$ cat config.mk
export PLATFORM = ihp-sg13g2
export DESIGN_NAME = mem_ld_arbiter
export DESIGN_NICKNAME = d
export VERILOG_FILES = /design/src/rtl/mem_ld_arbiter_pkg.sv /design/src/rtl/mem_ld_arbiter_tag_fifo.sv /design/src/rtl/mem_ld_arbiter.sv
export SDC_FILE = /design/constraint.sdc
export NUM_CORES = 1
export LEC_CHECK = 0
export BUFFER_PORTS_ARGS = -buffer_cell sg13g2_buf_2
export CAP_MARGIN = 20
export CORE_UTILIZATION = 38
export DETAILED_ROUTE_END_ITERATION = 8
export PLACE_DENSITY = 0.89
export SYNTH_ARGS = -nofsm -noshare
export SYNTH_HDL_FRONTEND = slang
export SYNTH_SLANG_ARGS = --single-unit
$ cat constraint.sdc
create_clock -name clk -period 3.1 [get_ports clk]
set_input_delay 0.155 -clock clk [delete_from_list [all_inputs] [get_ports clk]]
set_output_delay 0.155 -clock clk [all_outputs]
set_load 0.01 [all_outputs]
$ cat src/rtl/mem_ld_arbiter_pkg.sv
// Shared types and constants for the load arbiter: tag type, error codes.
package mem_ld_arbiter_pkg;

  localparam int unsigned DEF_NUM_REQ = 4;
  localparam int unsigned DEF_TAG_W   = $clog2(DEF_NUM_REQ);

  // Tag = index of the requester that owns an in-flight load
  typedef logic [DEF_TAG_W-1:0] tag_t;

  localparam logic [15:0] ERR_NONE        = 16'h0000;
  localparam logic [15:0] ERR_DATA_NO_TAG = 16'h0001;
  localparam logic [15:0] ERR_DONE_OVF    = 16'h0002;

endpackage

$ cat src/rtl/mem_ld_arbiter_tag_fifo.sv
// In-order tag FIFO recording which requester owns each outstanding load.
module mem_ld_arbiter_tag_fifo
  import mem_ld_arbiter_pkg::*;
#(
  parameter int unsigned DEPTH = 4,
  parameter int unsigned TAG_W = $bits(tag_t)
) (
  input  logic             clk,
  input  logic             rst_n,
  input  logic             i_push,
  input  logic [TAG_W-1:0] i_push_tag,
  input  logic             i_pop,
  output logic             o_full,
  output logic             o_empty,
  output logic [TAG_W-1:0] o_head
);

  localparam int unsigned PTR_W = $clog2(DEPTH);
  localparam logic [PTR_W:0] CNT_MAX = DEPTH[PTR_W:0];

  logic [TAG_W-1:0] r_mem [DEPTH];
  logic [PTR_W-1:0] r_wptr;
  logic [PTR_W-1:0] r_rptr;
  logic [PTR_W:0]   r_count;
  logic             w_push;
  logic             w_pop;

  assign o_full  = (r_count == CNT_MAX);
  assign o_empty = (r_count == '0);
  assign o_head  = r_mem[r_rptr];
  assign w_push  = i_push && !o_full;
  assign w_pop   = i_pop && !o_empty;

  always_ff @(posedge clk) begin
    if (w_push) r_mem[r_wptr] <= i_push_tag;
  end

  // Power-of-two depth lets pointers wrap naturally
  always_ff @(posedge clk or negedge rst_n) begin
    if (!rst_n) begin
      r_wptr  <= '0;
      r_rptr  <= '0;
      r_count <= '0;
    end else begin
      if (w_push) r_wptr <= r_wptr + 1'b1;
      if (w_pop)  r_rptr <= r_rptr + 1'b1;
      case ({w_push, w_pop})
        2'b10:   r_count <= r_count + 1'b1;
        2'b01:   r_count <= r_count - 1'b1;
        default: r_count <= r_count;
      endcase
    end
  end

endmodule

$ cat src/rtl/mem_ld_arbiter.sv
// Round-robin load arbiter: N requesters share one memory load port, data routed back by tag.
// Optional error reporting compiled in with MEM_LD_ARBITER_ERROR_EN.
module mem_ld_arbiter
  import mem_ld_arbiter_pkg::*;
#(
  parameter int unsigned NUM_REQ         = DEF_NUM_REQ,
  parameter int unsigned ADDR_WIDTH      = 64,
  parameter int unsigned DATA_WIDTH      = 32,
  parameter int unsigned MAX_OUTSTANDING = 4
) (
  input  logic                          clk,
  input  logic                          rst_n,
  input  logic [NUM_REQ-1:0]            req_valid,
  output logic [NUM_REQ-1:0]            req_ready,
  input  logic [NUM_REQ*ADDR_WIDTH-1:0] req_addr,
  output logic                          ldaddr_valid,
  input  logic                          ldaddr_ready,
  output logic [ADDR_WIDTH-1:0]         ldaddr_data,
  input  logic                          lddata_valid,
  output logic                          lddata_ready,
  input  logic [DATA_WIDTH-1:0]         lddata_data,
  input  logic                          lddone_valid,
  output logic                          lddone_ready,
  input  logic                          lddone_data,
  output logic [NUM_REQ-1:0]            resp_valid,
  input  logic [NUM_REQ-1:0]            resp_ready,
  output logic [DATA_WIDTH-1:0]         resp_data,
  output logic                          error_valid,
  output logic [15:0]                   error_code
);

  localparam int unsigned TW = $clog2(NUM_REQ);
  localparam int unsigned CW = $clog2(MAX_OUTSTANDING) + 1;
  localparam logic [TW-1:0] LAST_RST = TW'(NUM_REQ - 1);
  localparam logic [CW-1:0] DONE_MAX = CW'(MAX_OUTSTANDING);

  logic [TW-1:0]         r_last;
  logic                  r_lock;
  logic [TW-1:0]         r_lock_idx;
  logic [CW-1:0]         r_done;
  logic [TW-1:0]         w_rr_idx;
  logic [TW-1:0]         w_cand;
  logic [TW-1:0]         w_grant;
  logic [TW-1:0]         w_head;
  logic                  w_full;
  logic                  w_empty;
  logic                  w_addr_vld;
  logic                  w_push;
  logic                  w_pop;
  logic                  w_done_inc;
  logic                  w_done_dec;
  logic [ADDR_WIDTH-1:0] w_addr [NUM_REQ];

  // Scan downward so the nearest valid requester after r_last wins
  always_comb begin
    w_rr_idx = TW'((int'(r_last) + 1) % NUM_REQ);
    w_cand   = '0;
    for (int k = NUM_REQ; k >= 1; k--) begin
      w_cand = TW'((int'(r_last) + k) % NUM_REQ);
      if (req_valid[w_cand]) w_rr_idx = w_cand;
    end
  end

  assign w_grant    = r_lock ? r_lock_idx : w_rr_idx;
  assign w_addr_vld = req_valid[w_grant] && !w_full;
  assign w_push     = w_addr_vld && ldaddr_ready;
  assign w_pop      = lddata_valid && lddata_ready;

  assign ldaddr_valid = w_addr_vld;
  assign ldaddr_data  = w_addr[w_grant];

  assign lddata_ready = resp_ready[w_head] && !w_empty;
  assign resp_data    = lddata_data;
  assign lddone_ready = 1'b1;

  for (genvar g = 0; g < NUM_REQ; g++) begin : g_req
    assign w_addr[g]     = req_addr[g*ADDR_WIDTH +: ADDR_WIDTH];
    assign req_ready[g]  = (w_grant == TW'(g)) && req_valid[g] && ldaddr_ready && !w_full;
    assign resp_valid[g] = (w_head == TW'(g)) && lddata_valid && !w_empty;
  end

  // Hold the grant across a back-pressured address so the winner cannot change mid-offer
  always_ff @(posedge clk or negedge rst_n) begin
    if (!rst_n) begin
      r_last     <= LAST_RST;
      r_lock     <= 1'b0;
      r_lock_idx <= '0;
    end else begin
      r_lock     <= w_addr_vld && !ldaddr_ready;
      r_lock_idx <= w_grant;
      if (w_push) r_last <= w_grant;
    end
  end

  mem_ld_arbiter_tag_fifo #(
    .DEPTH (MAX_OUTSTANDING),
    .TAG_W (TW)
  ) u_tag_fifo (
    .clk        (clk),
    .rst_n      (rst_n),
    .i_push     (w_push),
    .i_push_tag (w_grant),
    .i_pop      (w_pop),
    .o_full     (w_full),
    .o_empty    (w_empty),
    .o_head     (w_head)
  );

  assign w_done_inc = lddone_valid && (r_done != DONE_MAX);
  assign w_done_dec = w_pop && (r_done != '0);

  always_ff @(posedge clk or negedge rst_n) begin
    if (!rst_n) begin
      r_done <= '0;
    end else begin
      case ({w_done_inc, w_done_dec})
        2'b10:   r_done <= r_done + 1'b1;
        2'b01:   r_done <= r_done - 1'b1;
        default: r_done <= r_done;
      endcase
    end
  end

`ifdef MEM_LD_ARBITER_ERROR_EN
  logic        r_err_vld;
  logic [15:0] r_err_code;
  logic        w_unused;

  // First error is sticky until reset
  always_ff @(posedge clk or negedge rst_n) begin
    if (!rst_n) begin
      r_err_vld  <= 1'b0;
      r_err_code <= ERR_NONE;
    end else if (!r_err_vld) begin
      if (lddata_valid && w_empty) begin
        r_err_vld  <= 1'b1;
        r_err_code <= ERR_DATA_NO_TAG;
      end else if (lddone_valid && (r_done == DONE_MAX)) begin
        r_err_vld  <= 1'b1;
        r_err_code <= ERR_DONE_OVF;
      end
    end
  end

  assign error_valid = r_err_vld;
  assign error_code  = r_err_code;
  assign w_unused    = lddone_data;
`else
  logic w_unused;

  assign error_valid = 1'b0;
  assign error_code  = ERR_NONE;
  assign w_unused    = ^{lddone_data, r_done, ERR_DATA_NO_TAG, ERR_DONE_OVF};
`endif

endmodule
==> flow_metrics.env, run 1 <==
export IMPL_outcome="completed"
export IMPL_drive_gt1_share_pct=62.7
export IMPL_r2r_slack_ps=1230
export IMPL_cp_arrival_ps=2090
export IMPL_worst_slack_ps=851
export IMPL_antenna_cells=0
export IMPL_dp_hpwl_mm=23.6
export IMPL_synth_area_per_cell_um2=20.5
export IMPL_drt_iter0_markers=330
export IMPL_hold_depth=3
export IMPL_metal4_usage_pct=1.79
export IMPL_dieWidth_um=151
export IMPL_die_h_um=151
export IMPL_critPathKind="flip-flop to output port"
export IMPL_route_metal4_wl_mm=1.89
export IMPL_drv_cap=0
export IMPL_core_area_um2=13100
export IMPL_route_detailed_drc=0
export IMPL_cts_tree="built"
export IMPL_synth_area_mux_share_pct=53.9
export IMPL_pre_cts_slack_ps=1050
export IMPL_busiest_layer="Metal2"
export IMPL_grt_pass1_vias=3745
export IMPL_cts_root_buf="buf_4"
export IMPL_antenna_found_initial=0
export IMPL_use_metal2_pct=34.6
export IMPL_design_area_um2=8020
export IMPL_synth_seq_cells=20
export IMPL_hold_path_end="r_lock"
export IMPL_cts_hold_buf=0
export IMPL_first_pass_iters=4
export IMPL_synth_xor_area_share_pct=2.27
export IMPL_regToRegStartpoint="r_last[1]"
export IMPL_yosysSeqAreaShare_pct=19.1
export IMPL_vias=3578
export IMPL_power_density_nw_per_um2=450
export IMPL_hp_class="input port to flip-flop"
export IMPL_finalNetCount=877
export IMPL_endpoint_kind="output port"
export IMPL_drt_wl_total_mm=25.6
export IMPL_cts_repair_resized=0
export IMPL_mostFrequentLayoutCells="buf_2, mux4_1, buf_1"
export IMPL_synth_cell_area_um2=5120
export IMPL_dominantRegCellSynth="dfrbpq_1"
export IMPL_cts_num_sinks=20
export IMPL_r2r_end="u_tag_fifo.r_mem[3][0]"
export IMPL_post_cts_setup_buffer_count=0
export IMPL_fin_skew_ps=1.20
export IMPL_setup_violations=0
export IMPL_worstHoldStart="ldaddr_ready"
export IMPL_power_leakage_nw=391
export IMPL_clk_latency_ps=180
export IMPL_finalSetupTns_ps=0
export IMPL_yosysUniqueCellTypes=32
export IMPL_taps=0
export IMPL_clk_pin_slew_ps=40
export IMPL_yosys_area_share_simple_pct=8.93
export IMPL_viasPerCell=6.24
export IMPL_timing_final_crit_share_pct=72.5
export IMPL_wl_metal3_mm=11.5
export IMPL_rsz0062_at_grt="no"
export IMPL_numCtsBuffers=5
export IMPL_synth_cells=250
export IMPL_overflow=0
export IMPL_htreeDepth=2
export IMPL_synth_compound_area_share_pct=2.41
export IMPL_required_ps=2940
export IMPL_slew_viol_final=0
export IMPL_grt_pass1_wl_mm=34.2
export IMPL_ys_warnings_count=1
export IMPL_start_util_pct=39.0
export IMPL_hold_viol=0
export IMPL_fmax_mhz=445
export IMPL_placed_area_um2=7950
export IMPL_slew_headroom_pct=84.7
export IMPL_period_needed_ps=2250
export IMPL_areaGrowthSynthToFinish_pct=56.7
export IMPL_final_common_cell="buf_2"
export IMPL_final_fill_count=646
export IMPL_cp_start_kind="flip-flop"
export IMPL_portBuffers=341
export IMPL_detail_route_antenna_nets=0
export IMPL_ir_worst_vdd_uv=4980
export IMPL_routedWlPerCell_um=44.8
export IMPL_synth_comb_area_leader="multiplexers"
export IMPL_rows=30
export IMPL_wl_metal2_mm=12.0
export IMPL_tightest_slew_ps=383
export IMPL_cp_max_fo=8
export IMPL_pin_count=426
export IMPL_rr_worst_depth=8
export IMPL_clock_path_buffers=2
export IMPL_gp_congestion=0.749
export IMPL_die_area_um2=22800
export IMPL_grt_use_metal3_pct=22.8
export IMPL_fanout_violations=0
export IMPL_grt_max_degree=9
export IMPL_grtUsageTotal_pct=14.6
==> cell type report <==
type / count / area (µm²) / area share (%)
tie cells: 26 / 189 / 2.35
clock buffers: 5 / 72.6 / 0.905
repair buffers: 365 / 3270 / 40.8
multi-input cells: 148 / 3460 / 43.1
inverters: 9 / 50.8 / 0.633
flip-flops and latches: 20 / 980 / 12.2
==> how the worst max path moves through the flow <==
| stage | from | to | slack [ps] | depth (start not counted) |
|---|---|---|---|---|
| after floorplan | r_last[1] | u_tag_fifo.r_count[1] | 1690 | 10 |
| after global placement | r_last[0] | ldaddr_data[28] | 1130 | 9 |
| after detailed placement | req_valid[2] | ldaddr_data[34] | 1050 | 10 |
| after CTS | r_last[0] | ldaddr_data[34] | 860 | 9 |
| after global routing | r_last[0] | ldaddr_data[34] | 710 | 9 |
| final | r_last[0] | ldaddr_data[34] | 850 | 9 |
==> layer usage <==
layer   up-vias  share of wire (%)
Metal5        -               0.99
Metal4       14                7.4
Metal3      215                 45
Metal2     1721                 47
Metal1     1628                  -
==> worst max-delay path, cell delays in order (launching register included) <==
cell and delay [ps]:
dfrbpq_1 240, nor3_1 80, nor3_1 120, a21oi_2 60, or2_2 150, inv_1 200, buf_1 350, buf_2 300
mux4_1 290, buf_2 100
==> synth_stat cells, types with 2 or more instances <==
cell,n,share of area [%]
nor3_2,3,0.96
mux2_2,4,1.6
inv_1,8,0.85
buf_1,57,8.1
a22oi_1,2,0.42
buf_8,5,2.3
nor2_1,8,1.1
mux2_1,7,2.5
nand2b_1,5,0.89
o21ai_1,4,0.71
nor3_1,7,1.2
a221oi_1,2,0.57
dfrbpq_1,20,19
buf_2,8,1.4
nor2b_1,4,0.71
and2_1,4,0.71
nand2_1,11,1.6
xnor2_1,7,2.0
mux4_1,67,50
nand3_1,5,0.89
==> through the flow <==
stage                     hold WS (ps)  total power [mW]  util, %  instances
after floorplan                    252              2.63        -        274
after global placement             294              3.38     60.6        568
after detailed placement           303              3.48     60.6        568
after CTS                          166              3.60     61.1        573
after global routing               169              3.77     61.1        573
final                              167              3.61     61.1        573
==> power by group <==
| part | total (mW) | switching [mW] | internal, mW |
|---|---|---|---|
| Clock | 0.113 | 0.0537 | 0.0592 |
| Sequential | 0.602 | 0.0707 | 0.532 |
| Combinational | 2.89 | 1.19 | 1.71 |
| Total | 3.61 | 1.31 | 2.30 |
==> flip-flops by register name, indices dropped and copies added (netlist names) <==
signal and cells:
u_tag_fifo.r_count 3, r_lock 1, r_last 2, u_tag_fifo.r_rptr 2
u_tag_fifo.r_wptr 2, u_tag_fifo.r_mem 8, r_lock_idx 2
==> kinds of logic after synthesis <==
logic type,after synthesis
other,2
AND/OR/NAND/NOR,51
XOR/XNOR,8
AO/OA/AOI/OAI,11
flip-flops,20
buffers and inverters,80
multiplexers,78
Note: power is estimated with default switching activity, not from simulation.
==> run 2: changes to the inputs <==
Settings changed: CORE_UTILIZATION 38 to 35, PLACE_DENSITY 0.89 to 0.83.
Clock period 3.1 ns to 2.1 ns, I/O delays scaled along.
==> flow_metrics.env, run 2 (synthesis results as in run 1) <==
export IMPL_taps=0
export IMPL_tightest_slew_ps=285
export IMPL_outcome="completed"
export IMPL_cts_hold_buf=0
export IMPL_worstHoldStart="ldaddr_ready"
export IMPL_slew_viol_final=0
export IMPL_grt_pass1_vias=3786
export IMPL_drive_gt1_share_pct=63.7
export IMPL_setup_violations=0
export IMPL_hold_depth=3
export IMPL_p_sw_share_pct=35.6
export IMPL_ir_worst_vdd_uv=6970
export IMPL_path_cells="xnor2_1 > a221oi_1 > mux2_1 > buf_1 > buf_1 > buf_2 > mux4_1 > buf_2"
export IMPL_endpoint_kind="output port"
export IMPL_grt_pass1_wl_mm=34.2
export IMPL_antenna_cells=0
export IMPL_power_density_nw_per_um2=660
export IMPL_cp_start_kind="flip-flop"
export IMPL_power_leakage_nw=445
export IMPL_cts_repair_resized=0
export IMPL_cts_root_buf="buf_4"
export IMPL_die_area_um2=24300
export IMPL_clk_pin_slew_ps=40
export IMPL_period_needed_ps=1950
export IMPL_cp_arrival_ps=1850
export IMPL_vias=3514
export IMPL_intPower_mw=3.44
export IMPL_portBuffers=341
export IMPL_cts_tree="built"
export IMPL_drt_wl_total_mm=25.5
export IMPL_routedWlPerCell_um=44.4
export IMPL_overflow=0
export IMPL_slew_headroom_pct=88.6
export IMPL_finalSetupTns_ps=0
export IMPL_timing_final_crit_share_pct=92.9
export IMPL_die_h_um=156
export IMPL_detail_route_antenna_nets=0
export IMPL_required_ps=2000
export IMPL_seq_power_share_pct=16.7
export IMPL_hold_path_end="r_lock"
export IMPL_drt_iter0_markers=268
export IMPL_route_detailed_drc=0
export IMPL_hp_class="input port to flip-flop"
export IMPL_core_area_um2=14100
export IMPL_max_stage_delay_ps=240
export IMPL_rsz0062_at_grt="no"
export IMPL_largest_reg_flops=8
export IMPL_cts_num_sinks=20
export IMPL_dieWidth_um=156
export IMPL_htreeDepth=2
export IMPL_p_clk_share_pct=3.1
export IMPL_viasPerCell=6.11
export IMPL_drv_cap=0
export IMPL_mostFrequentLayoutCells="buf_2, mux4_1, dfrbpq_1"
export IMPL_dp_hpwl_mm=23.6
export IMPL_grt_max_degree=9
export IMPL_numCtsBuffers=5
export IMPL_clk_latency_ps=180
export IMPL_critPathKind="flip-flop to output port"
export IMPL_fanout_violations=0
export IMPL_post_cts_setup_buffer_count=0
export IMPL_pin_count=426
export IMPL_start_util_pct=36.3
export IMPL_final_common_cell="buf_2"
export IMPL_slowest_stage="dfrbpq_1"
export IMPL_top_regs="u_tag_fifo.r_mem (8), u_tag_fifo.r_count (3)"
export IMPL_regMostFlops="u_tag_fifo.r_mem"
export IMPL_hold_viol=0
export IMPL_first_pass_iters=5
export IMPL_cp_max_fo=8
export IMPL_areaGrowthSynthToFinish_pct=58.0
export IMPL_antenna_found_initial=0
export IMPL_gp_congestion=0.735
export IMPL_combinationalPowerShare_pct=80.2
export IMPL_clock_path_buffers=2
export IMPL_finalNetCount=879
export IMPL_rr_worst_depth=8
export IMPL_r2r_end="u_tag_fifo.r_count[1]"
export IMPL_rows=31
export IMPL_regToRegStartpoint="r_last[1]"
export IMPL_finalPower_mw=5.34
export IMPL_fin_skew_ps=2.89
export IMPL_r2r_slack_ps=360
export IMPL_p_sw_mw=1.90
export IMPL_fmax_mhz=513
export IMPL_grtUsageTotal_pct=13.5
-- run 2: worst max-delay path, delay by kind of cell, from the launching register on --
kind / cells / cell delay (ps)
buf+inv: 4 / 780
xor+xnor: 1 / 120
compound gates: 1 / 140
flops: 1 / 240
mux: 2 / 390
-- run 2: layout make-up --
class                      instances  area [µm²]
inverter                           9        50.8
multi-input combinational        148        3460
timing repair buffer             367        3340
fill                             747        6030
tie                               26         189
clock buffer                       5        72.6
sequential                        20         980
-- run 2: worst max-delay path by stage --
stage,from,end,slack [ps]
CTS,r_last[1],ldaddr_data[33],70
finish,r_last[1],ldaddr_data[33],150
detailed placement,r_last[1],ldaddr_data[33],290
global placement,r_last[1],ldaddr_data[38],340
floorplan,r_last[1],u_tag_fifo.r_count[1],690
global route,r_last[1],ldaddr_data[33],40
-- run 2: layer usage --
layer / wire length (µm) / up-vias / global-route usage [%] / part of all wire [%]
Metal1: - / 1631 / - / -
Metal2: 11700 / 1688 / 30.7 / 46
Metal3: 11800 / 179 / 21.5 / 46
Metal4: 1610 / 16 / 1.97 / 6.3
Metal5: 387 / - / 0.737 / 1.5
-- run 2: through the flow --
step | std cells | hold slack (ps) | instance area [µm²] | utilization, % | worst slack, ps
floorplan | 274 | 202 | 5290 | - | 687
global placement | 570 | 210 | 8010 | 56.8 | 336
detailed placement | 570 | 210 | 8010 | 56.8 | 287
CTS | 575 | 107 | 8080 | 57.3 | 74.5
global route | 575 | 107 | 8090 | 57.3 | 40.4
finish | 575 | 109 | 8090 | 57.3 | 150
-- run 2: power by group through the flow --
stage | clock network [mW] | logic [mW] | registers (mW)
global placement | 0 | 4.17 | 0.887
detailed placement | 0 | 4.27 | 0.895
CTS | 0.170 | 4.28 | 0.890
global route | 0.188 | 4.50 | 0.907
floorplan | 0 | 3.04 | 0.849
finish | 0.166 | 4.28 | 0.891
